[config.mk]
export PLATFORM = ihp-sg13g2
export DESIGN_NAME = spi_master_arbiter_flat
export DESIGN_NICKNAME = d
export VERILOG_FILES = /design/src/rtl/spi_master_arbiter_if.sv /design/src/rtl/spi_master_arbiter.sv /design/src/flat_wrapper.sv
export SDC_FILE = /design/constraint.sdc
export NUM_CORES = 1
export LEC_CHECK = 0
export ABC_AREA = 1
export ABC_CLOCK_PERIOD_IN_PS = 2400
export BUFFER_PORTS_ARGS = -buffer_cell sg13g2_buf_2
export CAP_MARGIN = 25
export CORE_MARGIN = 20
export CORE_UTILIZATION = 52
export DETAILED_ROUTE_END_ITERATION = 12
export PLACE_DENSITY = 0.83
export SLEW_MARGIN = 20
export SYNTH_ARGS = -nofsm -noshare
export SYNTH_HDL_FRONTEND = slang
export SYNTH_SLANG_ARGS = --single-unit
[constraint.sdc]
create_clock -name clk -period 2.4 [get_ports clk]
set_input_delay 0.24 -clock clk [delete_from_list [all_inputs] [get_ports clk]]
set_output_delay 0.24 -clock clk [all_outputs]
set_load 0.1 [all_outputs]
[src/rtl/spi_master_arbiter_if.sv]
// Requester and SPI-engine signal bundle for spi_master_arbiter.
// master = arbiter side, slave = requesters plus SPI byte engine.
interface spi_master_arbiter_if #(
  parameter int NUM_REQ = 2,
  parameter int LEN_W = 4
);
  logic [NUM_REQ-1:0]       req_valid;
  logic [NUM_REQ*LEN_W-1:0] req_len;
  logic [NUM_REQ*8-1:0]     tx_data;
  logic [NUM_REQ-1:0]       grant;
  logic [NUM_REQ-1:0]       tx_pop;
  logic [7:0]               rx_data;
  logic [NUM_REQ-1:0]       rx_valid;
  logic [NUM_REQ-1:0]       req_done;
  logic                     busy;
  logic                     spi_start;
  logic [7:0]               spi_tx_data;
  logic                     spi_ready;
  logic [7:0]               spi_rx_data;
  logic                     spi_done;
  logic                     n_SS;

  modport master (
    input  req_valid, req_len, tx_data,
    input  spi_ready, spi_rx_data, spi_done,
    output grant, tx_pop, rx_data, rx_valid,
    output req_done, busy, spi_start,
    output spi_tx_data, n_SS
  );

  modport slave (
    output req_valid, req_len, tx_data,
    output spi_ready, spi_rx_data, spi_done,
    input  grant, tx_pop, rx_data, rx_valid,
    input  req_done, busy, spi_start,
    input  spi_tx_data, n_SS
  );
endinterface

[src/rtl/spi_master_arbiter.sv]
// Round-robin owner of one SPI byte engine across NUM_REQ requesters.
// Holds n_SS low for a whole burst with setup, hold and gap timing.
module spi_master_arbiter #(
  parameter int NUM_REQ = 2,
  parameter int LEN_W = 4,
  parameter int SETUP_CYC = 2,
  parameter int HOLD_CYC = 2,
  parameter int GAP_CYC = 1
) (
  input logic clk,
  input logic reset,
  spi_master_arbiter_if.master bus
);
  localparam int IW = $clog2(NUM_REQ);
  localparam int T1 =
    SETUP_CYC > HOLD_CYC ? SETUP_CYC : HOLD_CYC;
  localparam int TMAX = T1 > GAP_CYC ? T1 : GAP_CYC;
  localparam int TW = $clog2(TMAX + 1);

  typedef enum logic [2:0] {
    IDLE, SETUP, XFER, WAIT, HOLD, GAP
  } state_t;

  state_t state, state_n;

  logic [IW-1:0]      ptr, ptr_n;
  logic [IW-1:0]      own, own_n;
  logic [IW-1:0]      win;
  logic [IW:0]        aidx;
  logic               found;
  logic [LEN_W-1:0]   cnt, cnt_n;
  logic [LEN_W-1:0]   win_len;
  logic [TW-1:0]      tmr, tmr_n;
  logic [NUM_REQ-1:0] grant, grant_n;
  logic [NUM_REQ-1:0] rx_valid, rx_valid_n;
  logic [NUM_REQ-1:0] req_done, req_done_n;
  logic [NUM_REQ-1:0] tx_pop, own_oh;
  logic [7:0]         rx_data, rx_data_n;
  logic [7:0]         spi_tx_data;
  logic               spi_start;
  logic               n_ss, n_ss_n;

  // first pending requester after the last owner, wrapping
  always_comb begin
    found = 1'b0;
    win = '0;
    aidx = '0;
    for (int i = 1; i <= NUM_REQ; i++) begin
      aidx = {1'b0, ptr} + (IW+1)'(i);
      if (aidx >= (IW+1)'(NUM_REQ))
        aidx = aidx - (IW+1)'(NUM_REQ);
      if (!found && bus.req_valid[aidx[IW-1:0]]) begin
        found = 1'b1;
        win = aidx[IW-1:0];
      end
    end
  end

  assign win_len =
    bus.req_len[int'(win)*LEN_W +: LEN_W];
  assign own_oh = NUM_REQ'(1) << own;

  always_comb begin
    state_n = state;
    ptr_n = ptr;
    own_n = own;
    cnt_n = cnt;
    tmr_n = tmr;
    grant_n = grant;
    rx_valid_n = '0;
    req_done_n = '0;
    rx_data_n = rx_data;
    n_ss_n = n_ss;
    spi_start = 1'b0;
    spi_tx_data = '0;
    tx_pop = '0;
    unique case (state)
      IDLE: begin
        if (found) begin
          grant_n = NUM_REQ'(1) << win;
          own_n = win;
          ptr_n = win;
          cnt_n = (win_len == '0) ?
            LEN_W'(1) : win_len;
          n_ss_n = 1'b0;
          tmr_n = '0;
          state_n = SETUP;
        end
      end
      SETUP: begin
        if (tmr == TW'(SETUP_CYC - 1)) begin
          tmr_n = '0;
          state_n = XFER;
        end else begin
          tmr_n = tmr + TW'(1);
        end
      end
      XFER: begin
        if (bus.spi_ready) begin
          spi_start = 1'b1;
          spi_tx_data =
            bus.tx_data[int'(own)*8 +: 8];
          tx_pop = own_oh;
          state_n = WAIT;
        end
      end
      WAIT: begin
        if (bus.spi_done) begin
          rx_data_n = bus.spi_rx_data;
          rx_valid_n = own_oh;
          cnt_n = cnt - LEN_W'(1);
          tmr_n = '0;
          state_n = (cnt <= LEN_W'(1)) ?
            HOLD : XFER;
        end
      end
      HOLD: begin
        if (tmr == TW'(HOLD_CYC - 1)) begin
          n_ss_n = 1'b1;
          grant_n = '0;
          req_done_n = own_oh;
          tmr_n = '0;
          state_n = GAP;
        end else begin
          tmr_n = tmr + TW'(1);
        end
      end
      GAP: begin
        if (tmr == TW'(GAP_CYC - 1)) begin
          tmr_n = '0;
          state_n = IDLE;
        end else begin
          tmr_n = tmr + TW'(1);
        end
      end
      default: state_n = IDLE;
    endcase
  end

  always_ff @(posedge clk) begin
    if (reset) begin
      state <= IDLE;
      ptr <= IW'(NUM_REQ - 1);
      own <= '0;
      cnt <= '0;
      tmr <= '0;
      grant <= '0;
      rx_valid <= '0;
      req_done <= '0;
      rx_data <= '0;
      n_ss <= 1'b1;
    end else begin
      state <= state_n;
      ptr <= ptr_n;
      own <= own_n;
      cnt <= cnt_n;
      tmr <= tmr_n;
      grant <= grant_n;
      rx_valid <= rx_valid_n;
      req_done <= req_done_n;
      rx_data <= rx_data_n;
      n_ss <= n_ss_n;
    end
  end

  assign bus.grant = grant;
  assign bus.tx_pop = tx_pop;
  assign bus.rx_data = rx_data;
  assign bus.rx_valid = rx_valid;
  assign bus.req_done = req_done;
  assign bus.busy = (state != IDLE);
  assign bus.spi_start = spi_start;
  assign bus.spi_tx_data = spi_tx_data;
  assign bus.n_SS = n_ss;
endmodule

[src/flat_wrapper.sv]
// flat-port wrapper written by rule: the top's interface ports become plain ports
module spi_master_arbiter_flat 
#(
  parameter int NUM_REQ = 2,
  parameter int LEN_W = 4,
  parameter int SETUP_CYC = 2,
  parameter int HOLD_CYC = 2,
  parameter int GAP_CYC = 1
)
  (clk, reset, bus_req_valid, bus_req_len, bus_tx_data, bus_spi_ready, bus_spi_rx_data, bus_spi_done, bus_grant, bus_tx_pop, bus_rx_data, bus_rx_valid, bus_req_done, bus_busy, bus_spi_start, bus_spi_tx_data, bus_n_SS);
  spi_master_arbiter_if #(.NUM_REQ(NUM_REQ), .LEN_W(LEN_W)) bus_i ();
  input logic clk;
  input logic reset;
  input wire logic [$bits(bus_i.req_valid)-1:0] bus_req_valid;
  input wire logic [$bits(bus_i.req_len)-1:0] bus_req_len;
  input wire logic [$bits(bus_i.tx_data)-1:0] bus_tx_data;
  input wire logic [$bits(bus_i.spi_ready)-1:0] bus_spi_ready;
  input wire logic [$bits(bus_i.spi_rx_data)-1:0] bus_spi_rx_data;
  input wire logic [$bits(bus_i.spi_done)-1:0] bus_spi_done;
  output wire logic [$bits(bus_i.grant)-1:0] bus_grant;
  output wire logic [$bits(bus_i.tx_pop)-1:0] bus_tx_pop;
  output wire logic [$bits(bus_i.rx_data)-1:0] bus_rx_data;
  output wire logic [$bits(bus_i.rx_valid)-1:0] bus_rx_valid;
  output wire logic [$bits(bus_i.req_done)-1:0] bus_req_done;
  output wire logic [$bits(bus_i.busy)-1:0] bus_busy;
  output wire logic [$bits(bus_i.spi_start)-1:0] bus_spi_start;
  output wire logic [$bits(bus_i.spi_tx_data)-1:0] bus_spi_tx_data;
  output wire logic [$bits(bus_i.n_SS)-1:0] bus_n_SS;
  assign bus_i.req_valid = bus_req_valid;
  assign bus_i.req_len = bus_req_len;
  assign bus_i.tx_data = bus_tx_data;
  assign bus_i.spi_ready = bus_spi_ready;
  assign bus_i.spi_rx_data = bus_spi_rx_data;
  assign bus_i.spi_done = bus_spi_done;
  assign bus_grant = bus_i.grant;
  assign bus_tx_pop = bus_i.tx_pop;
  assign bus_rx_data = bus_i.rx_data;
  assign bus_rx_valid = bus_i.rx_valid;
  assign bus_req_done = bus_i.req_done;
  assign bus_busy = bus_i.busy;
  assign bus_spi_start = bus_i.spi_start;
  assign bus_spi_tx_data = bus_i.spi_tx_data;
  assign bus_n_SS = bus_i.n_SS;
  spi_master_arbiter #(.NUM_REQ(NUM_REQ), .LEN_W(LEN_W), .SETUP_CYC(SETUP_CYC), .HOLD_CYC(HOLD_CYC), .GAP_CYC(GAP_CYC)) u_core (.clk(clk), .reset(reset), .bus(bus_i));
endmodule
[ihp-sg13g2_excerpts/config.mk]
# Some lines of ihp-sg13g2/config.mk
# The design's config.mk overrides what is set with ?=.
export DONT_USE_CELLS += \
sg13g2_lgcp_1 \
sg13g2_sighold \
sg13g2_slgcp_1 \
sg13g2_dfrbp_2
export MIN_ROUTING_LAYER    ?= Metal2
export MAX_ROUTING_LAYER    ?= Metal5
[ihp-sg13g2_excerpts/tech.lef]
# Some lines of ihp-sg13g2/lef/sg13g2_tech.lef
LAYER Metal2
  TYPE ROUTING ;
  DIRECTION VERTICAL ;
  PITCH 0.48 ;
  WIDTH 0.20 ;
END Metal2
LAYER Metal3
  TYPE ROUTING ;
  DIRECTION HORIZONTAL ;
  PITCH 0.42 ;
  WIDTH 0.20 ;
END Metal3
LAYER Metal4
  TYPE ROUTING ;
  DIRECTION VERTICAL ;
  PITCH 0.48 ;
  WIDTH 0.20 ;
END Metal4
LAYER Metal5
  TYPE ROUTING ;
  DIRECTION HORIZONTAL ;
  PITCH 0.42 ;
  WIDTH 0.20 ;
END Metal5
# Some lines of ihp-sg13g2/lef/sg13g2_stdcell.lef
SITE CoreSite
  CLASS CORE ;
  SIZE 0.48 BY 3.78 ;
END CoreSite
[ihp-sg13g2_excerpts/setRC.tcl]
# Some lines of ihp-sg13g2/setRC.tcl
# Resistance in kohm and capacitance in pF, per um of wire. Final timing uses extracted values instead.
set_layer_rc -layer Metal2 -resistance 2.53519E-03 -capacitance 1.69121E-04
set_layer_rc -layer Metal3 -resistance 1.54329E-03 -capacitance 1.82832E-04
set_layer_rc -layer Metal4 -resistance 6.31424E-04 -capacitance 1.66454E-04
set_layer_rc -layer Metal5 -resistance 6.84051E-04 -capacitance 8.57431E-05
set_wire_rc -signal -resistance 2.07259E-03 -capacitance 1.73072E-04
set_wire_rc -clock -resistance 2.48603E-03 -capacitance 1.44812E-04
[ihp-sg13g2_excerpts/cells.lib]
/* Parts of the Liberty data used for synthesis and timing (excerpt, values as in the source).
   Cells: for some kinds of gate, the type with the most total area after synthesis (run 1). It also
   covers part of the worst setup path after layout (run 1). Delay tables are given for some arcs of
   that path, cut to the rows and columns near its slews and loads. Where several tables fit an
   arc's edges, the slowest sets its delay; tables that set no delay on this path are left out. The
   other tables are samples, cut to their first index points. Other cells, attributes and tables are
   omitted. */
/* ihp-sg13g2/lib/sg13g2_stdcell_typ_1p20V_25C.lib */
library (sg13g2_stdcell_typ_1p20V_25C) {
  delay_model : table_lookup;
  capacitive_load_unit (1,pf);
  leakage_power_unit : "1pW";
  time_unit : "1ns";
  voltage_unit : "1V";
  nom_temperature : 25;
  nom_voltage : 1.2;
  operating_conditions (sg13g2_stdcell_typ_1p20V_25C) {
    process : 1;
    temperature : 25;
    voltage : 1.2;
  }
  power_lut_template (POWER_7x7ds1) {
    variable_1 : input_transition_time;
    variable_2 : total_output_net_capacitance;
  }
  lu_table_template (TIMING_DELAY_7x7ds1) {
    variable_1 : input_net_transition;
    variable_2 : total_output_net_capacitance;
  }
  power_lut_template (passive_POWER_7x1ds1) {
    variable_1 : input_transition_time;
  }
  cell (sg13g2_buf_2) {
    area : 9.072;
    pin (X) {
      direction : "output";
      function : "A";
      timing () {
        related_pin : "A";
        timing_sense : positive_unate;
        timing_type : combinational;
        cell_rise (TIMING_DELAY_7x7ds1) {
          index_1 ("0.0186, 0.0966");
          index_2 ("0.0468, 0.078, 0.1296, 0.216");
          values ( \
            "0.126202, 0.169967, 0.241918, 0.362315", \
            "0.164723, 0.20844, 0.280341, 0.400506" \
          );
        }
      }
    }
    pin (A) {
      direction : "input";
      capacitance : 0.00261926;
      rise_capacitance : 0.002663;
      fall_capacitance : 0.00257552;
    }
  }
  cell (sg13g2_dfrbpq_1) {
    area : 48.9888;
    cell_leakage_power : 510.516;
    pin (Q) {
      direction : "output";
      function : "IQ";
      timing () {
        related_pin : "CLK";
        timing_sense : non_unate;
        timing_type : rising_edge;
        cell_rise (TIMING_DELAY_7x7ds1) {
          index_1 ("0.0186, 0.0966, 0.174");
          index_2 ("0.0234, 0.039");
          values ( \
            "0.221556, 0.264872", \
            "0.259702, 0.303134", \
            "0.28525, 0.328671" \
          );
        }
      }
    }
    pin (CLK) {
      direction : "input";
      capacitance : 0.00276968;
      rise_capacitance : 0.00296935;
      fall_capacitance : 0.00253673;
      internal_power () {
        rise_power (passive_POWER_7x1ds1) {
          index_1 ("0.0186, 0.0966, 0.174");
          values ( \
            "0.0110468, 0.0106605, 0.0106869" \
          );
        }
      }
    }
    pin (D) {
      direction : "input";
      capacitance : 0.00141962;
      rise_capacitance : 0.00140953;
      fall_capacitance : 0.00142972;
    }
    pin (RESET_B) {
      direction : "input";
      capacitance : 0.00508666;
      rise_capacitance : 0.00509659;
      fall_capacitance : 0.00507838;
    }
    ff (IQ,IQN) {
      clear : "RESET_B'";
      clocked_on : "CLK";
      next_state : "D";
    }
  }
  cell (sg13g2_inv_1) {
    area : 5.4432;
    cell_leakage_power : 63.0032;
    pin (Y) {
      direction : "output";
      function : "!(A)";
      timing () {
        related_pin : "A";
        timing_sense : negative_unate;
        timing_type : combinational;
        cell_fall (TIMING_DELAY_7x7ds1) {
          index_1 ("0.0186, 0.0966, 0.174");
          index_2 ("0.001, 0.0234");
          values ( \
            "0.0198838, 0.0721482", \
            "0.0396842, 0.11785", \
            "0.0504068, 0.151895" \
          );
        }
      }
    }
    pin (A) {
      direction : "input";
      capacitance : 0.00286745;
      rise_capacitance : 0.0029192;
      fall_capacitance : 0.00281571;
    }
  }
  cell (sg13g2_nand2_1) {
    area : 7.2576;
    cell_leakage_power : 81.2456;
    pin (Y) {
      direction : "output";
      function : "!(A*B)";
      timing () {
        related_pin : "A";
        timing_sense : negative_unate;
        timing_type : combinational;
        cell_fall (TIMING_DELAY_7x7ds1) {
          index_1 ("0.0186, 0.0966, 0.174");
          index_2 ("0.001, 0.0234");
          values ( \
            "0.0301493, 0.124142", \
            "0.0529312, 0.165599", \
            "0.0657727, 0.201198" \
          );
        }
      }
      internal_power () {
        related_pin : "B";
        rise_power (POWER_7x7ds1) {
          index_1 ("0.0186, 0.0966");
          index_2 ("0.001, 0.0234, 0.039");
          values ( \
            "0.00191815, 0.00206323, 0.00203896", \
            "0.00176814, 0.00192937, 0.00193448" \
          );
        }
      }
    }
    pin (A) {
      direction : "input";
      capacitance : 0.00288593;
      rise_capacitance : 0.00292764;
      fall_capacitance : 0.00284422;
    }
    pin (B) {
      direction : "input";
      capacitance : 0.00297812;
      rise_capacitance : 0.00309603;
      fall_capacitance : 0.0028602;
    }
  }
  cell (sg13g2_nor2_2) {
    area : 10.8864;
    pin (Y) {
      direction : "output";
      function : "!(A+B)";
      timing () {
        related_pin : "B";
        timing_sense : negative_unate;
        timing_type : combinational;
        cell_rise (TIMING_DELAY_7x7ds1) {
          index_1 ("0.0966, 0.174, 0.3294");
          index_2 ("0.001, 0.0234");
          values ( \
            "0.0515849, 0.133242", \
            "0.062146, 0.161613", \
            "0.0767924, 0.204997" \
          );
        }
      }
    }
    pin (A) {
      direction : "input";
      capacitance : 0.00580332;
      rise_capacitance : 0.0057576;
      fall_capacitance : 0.00584904;
    }
    pin (B) {
      direction : "input";
      capacitance : 0.00560432;
      rise_capacitance : 0.00575112;
      fall_capacitance : 0.00545751;
    }
  }
  cell (sg13g2_nor3_1) {
    area : 9.072;
    pin (Y) {
      direction : "output";
      function : "!(A+B+C)";
      timing () {
        related_pin : "C";
        timing_sense : negative_unate;
        timing_type : combinational;
        cell_rise (TIMING_DELAY_7x7ds1) {
          index_1 ("0.0186, 0.0966");
          index_2 ("0.001, 0.0234");
          values ( \
            "0.05497, 0.255903", \
            "0.079928, 0.28532" \
          );
        }
      }
    }
    pin (A) {
      direction : "input";
      capacitance : 0.00301098;
      rise_capacitance : 0.00297013;
      fall_capacitance : 0.00305182;
    }
    pin (B) {
      direction : "input";
      capacitance : 0.00302226;
      rise_capacitance : 0.00301265;
      fall_capacitance : 0.00303188;
    }
    pin (C) {
      direction : "input";
      capacitance : 0.00289876;
      rise_capacitance : 0.00297618;
      fall_capacitance : 0.00282134;
    }
  }
  cell (sg13g2_o21ai_1) {
    area : 9.072;
    cell_leakage_power : 126.64;
    pin (Y) {
      direction : "output";
      function : "!((A1+A2)*B1)";
      timing () {
        related_pin : "B1";
        timing_sense : negative_unate;
        timing_type : combinational;
        when : "(!A1 * A2)";
        cell_rise (TIMING_DELAY_7x7ds1) {
          index_1 ("0.0186, 0.0966");
          index_2 ("0.001, 0.0234, 0.039");
          values ( \
            "0.0262113, 0.103863, 0.156151", \
            "0.049992, 0.147256, 0.200681" \
          );
        }
      }
    }
    pin (A1) {
      direction : "input";
      capacitance : 0.00337155;
      rise_capacitance : 0.00346418;
      fall_capacitance : 0.00327892;
    }
    pin (A2) {
      direction : "input";
      capacitance : 0.0033406;
      rise_capacitance : 0.00352754;
      fall_capacitance : 0.00315366;
    }
    pin (B1) {
      direction : "input";
      capacitance : 0.00320963;
      rise_capacitance : 0.00329962;
      fall_capacitance : 0.00311964;
    }
  }
}
# [After elaboration in Yosys (flattened, before gate mapping)]
# Cells that the tools add are included.
[word_totals] regBits=26 inputBits=38 wordCells=98 out_inout_bits=27
[classes] n_eq_ne=12 reduce_logical=18 n_mux=39 bitwise_logic=4 add_sub_neg=6 order_cmp=5 shift=4
[op_table] op="$mux W3" n=7
[op_table] op="$pmux W3 S6" n=1
[op_table] op="$mux W2" n=8
[op_table] op="$mux W8" n=2
[op_table] op="$shiftx A16 B5 Y8" n=1
[op_table] op="$mux W1" n=14
[op_table] op="$mux W4" n=3
[op_table] op="$reduce_and A3 Y1" n=3
[op_table] op="$ne A2 B1 Y1 const B" n=4
[op_table] op="$pmux W2 S4" n=1
[op_table] op="$pmux W4 S2" n=1
[op_table] op="$shiftx A8 B4 Y4" n=1
[op_table] op="$eq A3 B2 Y1 const B" n=2
[op_table] op="$eq A3 B3 Y1 const B" n=2
[op_table] op="$reduce_and A6 Y1" n=1
[op_table] op="$reduce_or A3 Y1" n=2
[op_table] op="$ge A2 B2 Y1 const B" n=2
[op_table] op="$le A4 B1 Y1 const B" n=1
[op_table] op="$logic_not A4 Y1" n=1
[op_table] op="$lt A1 B2 Y1 const B" n=2
[op_table] op="$ne A2 B2 Y1 const B" n=2
[op_table] op="$not A1 Y1" n=4
[op_table] op="$pmux W2 S2" n=1
[op_table] op="$reduce_and A2 Y1" n=2
[op_table] op="17 further kinds" n=20

# [Logic depth before layout (Yosys ltp)]
# Gate-level depths: netlist (run 1).
[depth] word_depth=14 ltp_mapped=9 depth_no_buf=8

# [Worst setup path after synthesis (run 1)]
# No wires, ideal clock.
[synth_timing] path_type="flip-flop to output port" start="register u_core.state[1]" end="output bus_spi_tx_data[0]" t_arrival_ns=2.148 t_required_ns=2.160 n_path_buf=0 stages_incl_launch_ff=7 path_slack_ns=0.012 cell_sequence="dfrbpq_1 inv_1 nor3_1 nand2_1 nor2_1 inv_2 o21ai_1"
[synth_via] elab_chain_cells=2
[synth_lines] element="from (decl)" line="spi_master_arbiter.sv:24" text="state_t state, state_n;"
[synth_lines] element="from (signal assigned)" line="spi_master_arbiter.sv:153" text="state <= state_n;"
[synth_lines] element="$eq A3 B2 Y1" line="spi_master_arbiter.sv:77" text="unique case (state)"
[synth_lines] element="$mux W8" line="spi_master_arbiter.sv:77"
[synth_lines] element="to (decl)" line="flat_wrapper.sv:27" text="output wire logic [$bits(bus_i.spi_tx_data)-1:0] bus_spi_tx_data;"
# No other way between the ends.

# [Final worst setup path (run 1)]
[layout_timing] start="register u_core.state[1]" end="output bus_spi_tx_data[1]"
# Same word-level chain as after synthesis.

# [Cells and area after synthesis (run 1), for the excerpt's cell types]
[synth_cells_by_type] cell="dfrbpq_1" n=26 area_um2=1273.7
[synth_cells_by_type] cell="nand2_1" n=58 area_um2=420.9
[synth_cells_by_type] cell="o21ai_1" n=22 area_um2=199.6
[synth_cells_by_type] cell="inv_1" n=30 area_um2=163.3
[synth_cells_by_type] cell="nor3_1" n=9 area_um2=81.6
[synth_cells_by_type] cell="nor2_2" n=4 area_um2=43.5
[synth_cells_by_type] cell="buf_2" n=1 area_um2=9.1
[synth_cells_by_type] cell="other types (16)" n=78 area_um2=723.9
[synth_cells_by_type] cell="total" n=228 area_um2=2915.7

# [Cell delays on the worst setup path of the routed design (run 1)]
# Loads are pin plus wire capacitance. Wire resistance can move a delay away from a plain table lookup.
[layout_launch] path_type="flip-flop to output port" launch_clk_at_ns=0.1904
[layout_path_arcs] cell="dfrbpq_1" arc="CLK to Q" edges="rise to rise" wire_delay_in_ns=0.0000 input_slew_ns=0.0491 load_pF=0.0264 arc_delay_ns=0.2448 out_arrival_ns=0.4352
[layout_path_arcs] cell="inv_1" arc="A to Y" edges="rise to fall" wire_delay_in_ns=0.0002 input_slew_ns=0.1130 load_pF=0.0198 arc_delay_ns=0.1114 out_arrival_ns=0.5468
[layout_path_arcs] cell="nor3_1" arc="C to Y" edges="fall to rise" wire_delay_in_ns=0.0002 input_slew_ns=0.0889 load_pF=0.0033 arc_delay_ns=0.0985 out_arrival_ns=0.6455
[layout_path_arcs] cell="nand2_1" arc="A to Y" edges="rise to fall" wire_delay_in_ns=0.0000 input_slew_ns=0.0923 load_pF=0.0180 arc_delay_ns=0.1363 out_arrival_ns=0.7818
[layout_path_arcs] cell="nor2_2" arc="B to Y" edges="fall to rise" wire_delay_in_ns=0.0002 input_slew_ns=0.1209 load_pF=0.0149 arc_delay_ns=0.1090 out_arrival_ns=0.8910
[layout_path_arcs] cell="buf_1" arc="A to X" edges="rise to rise" wire_delay_in_ns=0.0001 input_slew_ns=0.0915 load_pF=0.0256 arc_delay_ns=0.1529 out_arrival_ns=1.0440
[layout_path_arcs] cell="nand2_1" arc="A to Y" edges="rise to fall" wire_delay_in_ns=0.0003 input_slew_ns=0.1105 load_pF=0.0050 arc_delay_ns=0.0763 out_arrival_ns=1.1206
[layout_path_arcs] cell="o21ai_1" arc="B1 to Y" edges="fall to rise" wire_delay_in_ns=0.0000 input_slew_ns=0.0550 load_pF=0.0038 arc_delay_ns=0.0483 out_arrival_ns=1.1688
[layout_path_arcs] cell="buf_2" arc="A to X" edges="rise to rise" wire_delay_in_ns=0.0000 input_slew_ns=0.0818 load_pF=0.1034 arc_delay_ns=0.2356 out_arrival_ns=1.4044
[layout_capture] t_arrival_ns=1.4059 t_required_ns=2.1600 path_slack_ns=0.7541

==> results of run 1 <==
per-layer routing:
metal | track usage | up-vias
Metal5 | 0 | -
Metal4 | 0 | 0
Metal3 | 0.0970 | 44
Metal2 | 0.178 | 663
Metal1 | - | 906
metrics by stage:
stage / cell area [um^2] / hold WS (ns) / util
2_1_floorplan: 3100 / 0.276 / -
3_3_place_gp: 3670 / 0.275 / 0.686
3_5_place_dp: 3670 / 0.282 / 0.686
4_1_cts: 3750 / 0.181 / 0.702
5_1_grt: 3750 / 0.176 / 0.702
6_report: 3750 / 0.182 / 0.702
path summary, 6_finish.rpt:
| path | to | cells after the start |
|---|---|---|
| setup / recovery | bus_spi_tx_data[1] | 8 |
| setup reg to reg | u_core.bus.rx_valid[0] | 5 |
| hold / removal | u_core.bus.grant[0] | 2 |
| hold reg to reg | u_core.bus.rx_data[2] | 2 |
state kept, by name (all words and copies together), names as in the netlist:
| name | count |
|---|---|
| u_core.bus.grant | 2 |
| u_core.bus.n_SS | 1 |
| u_core.bus.req_done | 2 |
| u_core.bus.rx_data | 8 |
| u_core.bus.rx_valid | 2 |
| u_core.cnt | 4 |
| u_core.own | 1 |
| u_core.ptr | 1 |
| u_core.state | 3 |
| u_core.tmr | 2 |
synthesized netlist by cell type, types with 2 or more instances:
cell type / number / area (um^2)
sg13g2_nand2_1: 58 / 421
sg13g2_nor3_1: 9 / 81.6
sg13g2_nand2b_1: 4 / 36.3
sg13g2_nand2_2: 6 / 65.3
sg13g2_inv_4: 2 / 21.8
sg13g2_o21ai_1: 22 / 200
sg13g2_nor2_1: 19 / 138
sg13g2_a21oi_2: 3 / 43.5
sg13g2_a21oi_1: 13 / 118
sg13g2_inv_2: 2 / 14.5
sg13g2_nor2_2: 4 / 43.5
sg13g2_dfrbpq_1: 26 / 1270
sg13g2_inv_1: 30 / 163
sg13g2_nand3_1: 14 / 127
sg13g2_nor2b_1: 8 / 72.6
final cells by class:
cell class                 instances  area, um^2
fill                             277        1590
multi-input combinational        163        1380
sequential                        26        1270
timing repair buffer              70         624
inverter                          34         200
tie                               26         189
clock buffer                       5        72.6
clock inverter                     2        10.9
power groups by stage:
stage | Clock (uW) | Combinational [uW] | Sequential [uW]
final | 175 | 695 | 773
after global routing | 197 | 763 | 782
after CTS | 179 | 695 | 772
after detailed placement | 0 | 693 | 781
after global placement | 0 | 685 | 778
after floorplan | 0 | 472 | 860
cell families (layout without fill, tap and decap cells):
group           count (synthesis)  in the layout  synth area share
compound gates                 38             38             0.124
buf+inv                        38            111            0.0871
flops                          26             26             0.437
other cells                     1             26           0.00249
simple gates                  125            125             0.350
==> impl_metrics.yaml, run 1 <==
synth:
  synthFlopType: "sg13g2_dfrbpq_1"
  synth_cells: 228
  syn_area_per_cell_um2: 12.8
  ys_warn_count: 1
  synth_seq_area_share: 0.437
  netlist_area_before_placement_um2: 2920
  ys_ff_latch: 26
  synth_cell_type_count: 23
timing:
  final_hold_fails: 0
  period_needed_ns: 1.65
  setup_violation_total_in_the_final_timing_report: 0
  clock.fmax_mhz: 608
  worst_slew_margin_rel: 0.910
  fin_tns_setup_ns: 0
  post-route-period-util: 0.686
  number_of_max_fanout_violations_in_the_final_report: 0
  timing.final.ws_setup_ns: 0.754
  final_slew_viol_count: 0
  worst_pin_slew_ns: 0.225
  rsz0062_at_grt: "false"
  skew_ns: 0.00709
power:
  internal_power_contribution_uw: 1010
  power-per-cell-area_nw_per_um2: 438
  sw_frac_of_total: 0.385
  total_switching_power_uw: 632
  pwr-share-clk: 0.106
  combPwrFrac: 0.423
  power.leakage_uw: 0.119
  sequential_share_of_power: 0.471
  maximum_ir_drop_on_the_vdd_rail_mv: 6.74
  p_total_uw: 1640
critical_path:
  worst_setup_path_start_kind: "flop"
  worstPathRequired_ns: 2.16
  crit-reg2reg-launch: "u_core.state[0]"
  biggest_cell_delay_along_the_critical_path_ns: 0.24
  regToRegSetupSlack_ns: 1.22
  worstPathMaxFanout: 6
  kind_of_cell_adding_the_most_delay_to_the_critical_path: "buffers and inverters"
  worst_setup_path_startpoint: "u_core.state[1]"
  worstPathCellList: "inv_1, nor3_1, nand2_1, nor2_2, buf_1, nand2_1, o21ai_1, buf_2"
  timing.critical_path.arrival_ns: 1.41
  worstSetupPathType: "reg -> out"
  crit_buf_inv: 3
  path_common_cell: "sg13g2_nand2_1"
  crit_path_top_delay_cell: "sg13g2_dfrbpq_1"
  endpoint_kind: "output port"
clock_network:
  tritoncts: "built"
  ctsLongestPathBuffers: 2
  cts.repair.resized: 0
  cts_buffers: 5
  clkTransAtPathRegs_ns: 0.05
  tritoncts_num_sinks: 26
  clk_root_buf: "sg13g2_buf_4"
  htree_num_levels: 2
  postCtsSetupRepairBufs: 0
  holdBufCountCts: 0
  clock_insertion_delay_at_the_later_pin_of_the_skew_report_ns: 0.19
floorplan:
  tap-cell-count: 0
  initial_cell_density_of_the_core: 0.546
  ios: 65
  fp.dieArea_um2: 13200
  die_width_um: 115
  fp.dieH_um: 115
  floorplan.rows: 19
  fp.coreArea_um2: 5340
run:
  cap_violations: 0
placement:
  dp_slack_ns: 0.993
  portBuffers: 64
  post-dp-hpwl_mm: 5.37
  dpl.cell_count: 319
  finalWeightedCongestion: 0.542
route:
  top_layer: "Metal4"
  drt_iter0_markers: 119
  drt-pass1-iter-count: 4
  detail_route.wirelength.metal2_mm: 3.75
  routed-wl-metal4_um: 160
  route.detailed.drc: 0
  detail_route.vias_per_cell: 4.95
  wire_per_inst_um: 19.6
  ant_nets: 0
  metal3_length_mm: 2.46
  num_vias: 1613
  wirelength_mm: 6.38
hold_path:
  timing.hold.worst.start: "reset"
  hold_crit_path_type: "in -> reg"
outcome:
  run_status: "finished, final reports clean"
global_route:
  grt_use_total: 0.0661
  pin_count_of_the_biggest_net_entering_global_routing: 9
  grt_first_pass_wirelength_mm: 9.63
  antenna_found_initial: 0
  grt-ovfl-total: 0
  first_global_vias: 1549
layout:
  area.growth.synth_to_final_pct: 28.6
  num_antenna_cells: 0
  layout.nets: 364
  layout_commonest_cell: "sg13g2_buf_2"
  instances_no_fill: 326
  post_route_cells_drive_above_1_share: 0.267
  layout.cells.most_common_list: "sg13g2_buf_2 (64), sg13g2_nand2_1 (58), sg13g2_inv_1 (32), sg13g2_dfrbpq_1 (26), sg13g2_tiehi (26)"
Note: power is estimated with default switching activity, not from simulation.
==> run 2, diff against run 1 <==
- ABC_AREA: 1 -> 0
- ABC_CLOCK_PERIOD_IN_PS: 2400 -> 1400
- CORE_UTILIZATION: 52 -> 46
- PLACE_DENSITY: 0.83 -> 0.77
- clock period: 2.4 -> 1.4 ns (I/O delays scaled with it)
==> impl_metrics.yaml, run 2 <==
outcome:
  run_status: "finished, final reports clean"
run:
  cap_violations: 0
clock_network:
  tritoncts_num_sinks: 26
  clk_root_buf: "sg13g2_buf_4"
  cts_buffers: 5
  clock_insertion_delay_at_the_later_pin_of_the_skew_report_ns: 0.20
  tritoncts: "built"
  clkTransAtPathRegs_ns: 0.06
  ctsLongestPathBuffers: 2
  postCtsSetupRepairBufs: 0
  htree_num_levels: 2
  holdBufCountCts: 0
timing:
  setup_violation_total_in_the_final_timing_report: 0
  final_hold_fails: 0
  post-route-period-util: 0.936
  final_slew_viol_count: 0
  clock.fmax_mhz: 763
  rsz0062_at_grt: "false"
  whs_ns: 0.107
  number_of_max_fanout_violations_in_the_final_report: 0
  skew_ns: 0.00920
  worst_pin_slew_ns: 0.273
  period_needed_ns: 1.31
  timing.final.ws_setup_ns: 0.0893
  worst_slew_margin_rel: 0.891
floorplan:
  floorplan.rows: 20
  fp.dieH_um: 121
  die_width_um: 121
  fp.dieArea_um2: 14600
  initial_cell_density_of_the_core: 0.493
  ios: 65
  fp.coreArea_um2: 6100
  tap-cell-count: 0
layout:
  layout.nets: 344
  area.growth.synth_to_final_pct: 27.2
  final_util: 0.627
  post_route_cells_drive_above_1_share: 0.255
  largest_reg_flops: 8
  largest_register: "u_core.bus.rx_data"
  multi_input_comb_area_um2: 1510
  num_antenna_cells: 0
  layout_commonest_cell: "sg13g2_buf_2"
  seq_area_um2: 1270
  layout.cells.most_common_list: "sg13g2_buf_2 (59), sg13g2_a21oi_1 (31), sg13g2_dfrbpq_1 (26), sg13g2_tiehi (26), sg13g2_nand2_1 (25)"
  final.fill_count: 343
  largestRegisters: "u_core.bus.rx_data x8, u_core.cnt x4, u_core.state x3"
synth:
  synthFlopType: "sg13g2_dfrbpq_1"
  synth_top_area_frac: 0.424
  syn_area_per_cell_um2: 14.4
  synth_seq_area_share: 0.424
  yosys-top-cells-area: "sg13g2_dfrbpq_1 (42%), sg13g2_a21oi_1 (9.4%), sg13g2_nand2_1 (6.0%)"
  post_synth_most_frequent_cells: "sg13g2_a21oi_1 (31), sg13g2_dfrbpq_1 (26), sg13g2_nand2_1 (25)"
  synth_cells: 209
  post_synthesis_cell_type_with_the_largest_combined_area: "sg13g2_dfrbpq_1"
  ys_warn_count: 1
  netlist_area_before_placement_um2: 3010
  ys_ff_latch: 26
  synth_cell_type_count: 34
  yosys.cell_count.top_type: "sg13g2_a21oi_1"
critical_path:
  worstSetupPathType: "reg -> out"
  kind_of_cell_adding_the_most_delay_to_the_critical_path: "simple AND/OR/NAND/NOR gates"
  worstPathRequired_ns: 1.26
  crit_path_top_delay_cell: "sg13g2_dfrbpq_1"
  worstPathCellList: "or2_1, or2_1, buf_2, nor2_1, buf_4"
  endpoint_kind: "output port"
  worst_setup_path_start_kind: "flop"
  crit-reg2reg-launch: "u_core.state[2]"
  worst_setup_path_startpoint: "u_core.state[2]"
  biggest_cell_delay_along_the_critical_path_ns: 0.25
  timing.critical_path.arrival_ns: 1.17
  crit_buf_inv: 2
  path_common_cell: "sg13g2_or2_1"
  worstPathMaxFanout: 8
power:
  internal_power_contribution_uw: 1660
  sw_frac_of_total: 0.367
  combPwrFrac: 0.402
  p_total_uw: 2610
  power-per-cell-area_nw_per_um2: 684
  power.leakage_uw: 0.156
  total_switching_power_uw: 959
  maximum_ir_drop_on_the_vdd_rail_mv: 4.98
  sequential_share_of_power: 0.483
  pwr-share-clk: 0.115
route:
  wirelength_mm: 6.71
  wire_per_inst_um: 21.9
  detail_route.wirelength.metal2_mm: 3.27
  top_layer: "Metal5"
  metal3_length_mm: 3.27
  route.detailed.drc: 0
  ant_nets: 0
  drt_iter0_markers: 112
  routed-wl-metal4_um: 173
  drt-pass1-iter-count: 4
  num_vias: 1674
  detail_route.vias_per_cell: 5.47
placement:
  finalWeightedCongestion: 0.526
  dp_slack_ns: 0.175
  post-dp-hpwl_mm: 5.48
  portBuffers: 64
hold_path:
  hold_crit_path_type: "in -> reg"
  timing.hold.worst.start: "reset"
global_route:
  grt_first_pass_wirelength_mm: 10.1
  pin_count_of_the_biggest_net_entering_global_routing: 9
  antenna_found_initial: 0
  first_global_vias: 1676
  grt-ovfl-total: 0
  grt_use_total: 0.0620
run 2: changes by cell type in the layout (fill, tap and decap cells not counted), sizes merged, moves of 3 or more:
cell and change:
a21oi +16, nand3b +5, o21ai -7, and2 +9, nand2 -39, nor2b -4
inv -24, buf +7, or4 +3, a21o +3, or2 +6, nand3 -9
run 2: cells by family (layout without fill, tap and decap cells):
group | count (synthesis) | after routing | share of synthesized area
AOI/OAI and AO/OA | 54 | 54 | 0.173
xor gates and xnor gates | 1 | 1 | 0.00483
buffers and inverters | 22 | 94 | 0.0730
DFF | 26 | 26 | 0.424
muxes | 2 | 2 | 0.0121
other | 1 | 26 | 0.00241
and+or+nand+nor | 103 | 103 | 0.311
run 2: routing by layer:
layer | track usage | vias up
Metal1 | - | 896
Metal2 | 0.149 | 731
Metal3 | 0.104 | 45
Metal4 | 0 | 2
Metal5 | 0 | -
run 2: cell type report:
| type | count | share of cell area |
|---|---|---|
| Timing Repair Buffer | 77 | 0.187 |
| Inverter | 10 | 0.0142 |
| Clock buffer | 5 | 0.0190 |
| Clock inverter | 2 | 0.00285 |
| Tie cell | 26 | 0.0494 |
| Sequential cell | 26 | 0.333 |
| Multi-Input combinational cell | 160 | 0.394 |
run 2: timing repair:
action,4_1_cts,5_1_grt
hold endpoints to repair,0,0
endpoints found under the setup margin,0,8
gates resized for setup,0,8
run 2: power groups by stage:
stage	Combinational (uW)	Clock [uW]	Sequential (uW)
2_1_floorplan	773	0	1370
4_1_cts	1040	312	1260
3_5_place_dp	1030	0	1280
6_report	1050	300	1260
3_3_place_gp	1020	0	1270
5_1_grt	1140	333	1270
run 2: per-stage QoR:
stage	instances	area (um^2)	TNS (ns)
2_1_floorplan	234	3190	-0.712
3_3_place_gp	299	3700	0
3_5_place_dp	299	3700	0
4_1_cts	306	3780	0
5_1_grt	306	3820	0
6_report	306	3820	0
run 2: final timing paths:
path | slack [ns] | end | cells after the start
worst max register to register | 0.14 | u_core.state[2] | 6
worst max-delay path | 0.09 | bus_spi_tx_data[5] | 5
worst min-delay path | 0.11 | u_core.bus.grant[0] | 2
worst min register to register | 0.30 | u_core.bus.rx_data[3] | 2
==> run 3, diff against run 2 <==
- CORE_MARGIN: 20 -> unset
- CTS_CLUSTER_DIAMETER: unset -> 200
==> impl_metrics.yaml, run 3 (synthesized netlist as in run 2, its figures left out) <==
outcome:
  run_status: "finished, final reports clean"
placement:
  dpl.cell_count: 304
  finalWeightedCongestion: 0.580
  portBuffers: 64
  post-dp-hpwl_mm: 5.52
  dp_slack_ns: 0.200
clock_network:
  postCtsSetupRepairBufs: 0
  tritoncts_num_sinks: 26
  holdBufCountCts: 0
  clkTransAtPathRegs_ns: 0.05
  cts.repair.resized: 0
  ctsLongestPathBuffers: 2
  clk_root_buf: "sg13g2_buf_4"
  cts_buffers: 5
  clock_insertion_delay_at_the_later_pin_of_the_skew_report_ns: 0.20
  htree_num_levels: 2
  tritoncts: "built"
timing:
  skew_ns: 0.00622
  worst_slew_margin_rel: 0.875
  worst_pin_slew_ns: 0.315
  number_of_max_fanout_violations_in_the_final_report: 0
  final_slew_viol_count: 0
  timing.final.ws_setup_ns: 0.0413
  rsz0062_at_grt: "true"
  post-route-period-util: 0.970
  setup_violation_total_in_the_final_timing_report: 0
  clock.fmax_mhz: 736
  period_needed_ns: 1.36
  final_hold_fails: 0
layout:
  area.growth.synth_to_final_pct: 37.7
  num_antenna_cells: 0
  instances_no_fill: 311
  largest_register: "u_core.bus.rx_data"
  layout.nets: 349
  layout_commonest_cell: "sg13g2_buf_2"
  final.fill_count: 347
  largestRegisters: "u_core.bus.rx_data x8, u_core.cnt x4, u_core.state x3"
  post_route_cells_drive_above_1_share: 0.251
  layout.cells.most_common_list: "sg13g2_buf_2 (55), sg13g2_a21oi_1 (31), sg13g2_dfrbpq_1 (26), sg13g2_tiehi (26), sg13g2_nand2_1 (25)"
  largest_reg_flops: 8
floorplan:
  fp.coreArea_um2: 6360
  floorplan.rows: 21
  ios: 65
  tap-cell-count: 0
  fp.dieArea_um2: 13400
  initial_cell_density_of_the_core: 0.472
  fp.dieH_um: 116
  die_width_um: 116
hold_path:
  worst_hold_depth: 3
  timing.hold.worst.start: "bus_spi_rx_data[1]"
  hold_crit_path_type: "in -> reg"
  hold-path-endpoint: "u_core.bus.rx_data[1]"
critical_path:
  worstPathRequired_ns: 1.26
  crit_path_top_delay_cell: "sg13g2_dfrbpq_1"
  worstPathCellList: "or2_1, or2_2, buf_1, nor2_1, buf_16"
  endpoint_kind: "output port"
  kind_of_cell_adding_the_most_delay_to_the_critical_path: "simple AND/OR/NAND/NOR gates"
  timing.reg2reg.worst_path_depth: 6
  timing.critical_path.arrival_ns: 1.22
  r2r_end: "u_core.state[2]"
  crit_buf_inv: 2
  regToRegSetupSlack_ns: 0.17
  biggest_cell_delay_along_the_critical_path_ns: 0.25
  crit-reg2reg-launch: "u_core.state[2]"
  worst_setup_path_start_kind: "flop"
  worstPathMaxFanout: 8
  worstSetupPathType: "reg -> out"
power:
  power-per-cell-area_nw_per_um2: 659
  power.leakage_uw: 0.165
  maximum_ir_drop_on_the_vdd_rail_mv: 6.20
route:
  wire_per_inst_um: 21.5
  ant_nets: 0
  drt_iter0_markers: 114
  wirelength_mm: 6.68
  drt-pass1-iter-count: 4
  num_vias: 1697
  detail_route.vias_per_cell: 5.46
  route.detailed.drc: 0
global_route:
  antenna_found_initial: 0
  grt-ovfl-total: 0
  first_global_vias: 1735
  pin_count_of_the_biggest_net_entering_global_routing: 9
  grt_first_pass_wirelength_mm: 10.7
  grt_use_total: 0.0691
run:
  cap_violations: 0
-- run 3: changes by cell type in the layout (fill, tap and decap cells not counted) --
cell,previous run,this run
sg13g2_buf_1,11,17
sg13g2_buf_2,59,55
sg13g2_buf_16,0,8
sg13g2_buf_4,12,5
sg13g2_or2_2,0,1
sg13g2_or2_1,6,5
sg13g2_buf_8,0,2
-- run 3: metal layers --
| layer | wire length [um] | global-route usage | part of all wire | vias up |
|---|---|---|---|---|
| Metal1 | - | - | - | 909 |
| Metal2 | 3420 | 0.173 | 0.51 | 772 |
| Metal3 | 3140 | 0.111 | 0.47 | 16 |
| Metal4 | 113 | 0 | 0.017 | 0 |
| Metal5 | 0 | 0 | 0 | - |
-- run 3: layout make-up --
| class | count | area [um^2] | area share |
|---|---|---|---|
| timing repair buffer | 82 | 1030 | 0.249 |
| sequential | 26 | 1270 | 0.308 |
| clock inverter | 2 | 10.9 | 0.00263 |
| inverter | 10 | 54.4 | 0.0131 |
| tie | 26 | 189 | 0.0456 |
| multi-input combinational | 160 | 1510 | 0.364 |
| clock buffer | 5 | 72.6 | 0.0175 |
-- run 3: tightest hold or removal path: cells and delay by family --
family	cells	cell delay, ns
AOI/OAI and AO/OA	1	0.05
and+or+nand+nor	1	0.03
buffers and inverters	1	0.06
-- run 3: how the worst max path moves through the flow --
stage                          startpoint                 end  slack [ns]  cells past startpoint
after global routing      u_core.state[2]  bus_spi_tx_data[2]       -0.04                      5
after floorplan           u_core.state[1]  bus_spi_tx_data[0]       -0.08                      6
after CTS                 u_core.state[2]  bus_spi_tx_data[5]        0.01                      5
after global placement    u_core.state[0]     u_core.state[2]        0.24                      6
final                     u_core.state[2]  bus_spi_tx_data[3]        0.04                      5
after detailed placement  u_core.state[2]     u_core.state[2]        0.20                      6
-- run 3: power breakdown --
group / switching, uW / internal (uW) / total, uW
combinational: 739 / 431 / 1170
clock: 161 / 137 / 297
sequential: 83.5 / 1180 / 1260
total: 983 / 1750 / 2730
-- run 3: per-stage QoR --
stage / TNS (ns) / hold slack [ns] / utilization / area [um^2] / power, uW
3_3_place_gp: 0 / 0.287 / 0.633 / 4030 / 2400
3_5_place_dp: 0 / 0.292 / 0.633 / 4030 / 2420
5_1_grt: -0.110 / 0.0906 / 0.651 / 4140 / 2870
2_1_floorplan: -0.712 / 0.246 / - / 3190 / 2140
4_1_cts: 0 / 0.103 / 0.646 / 4110 / 2720
6_report: 0 / 0.110 / 0.651 / 4140 / 2730
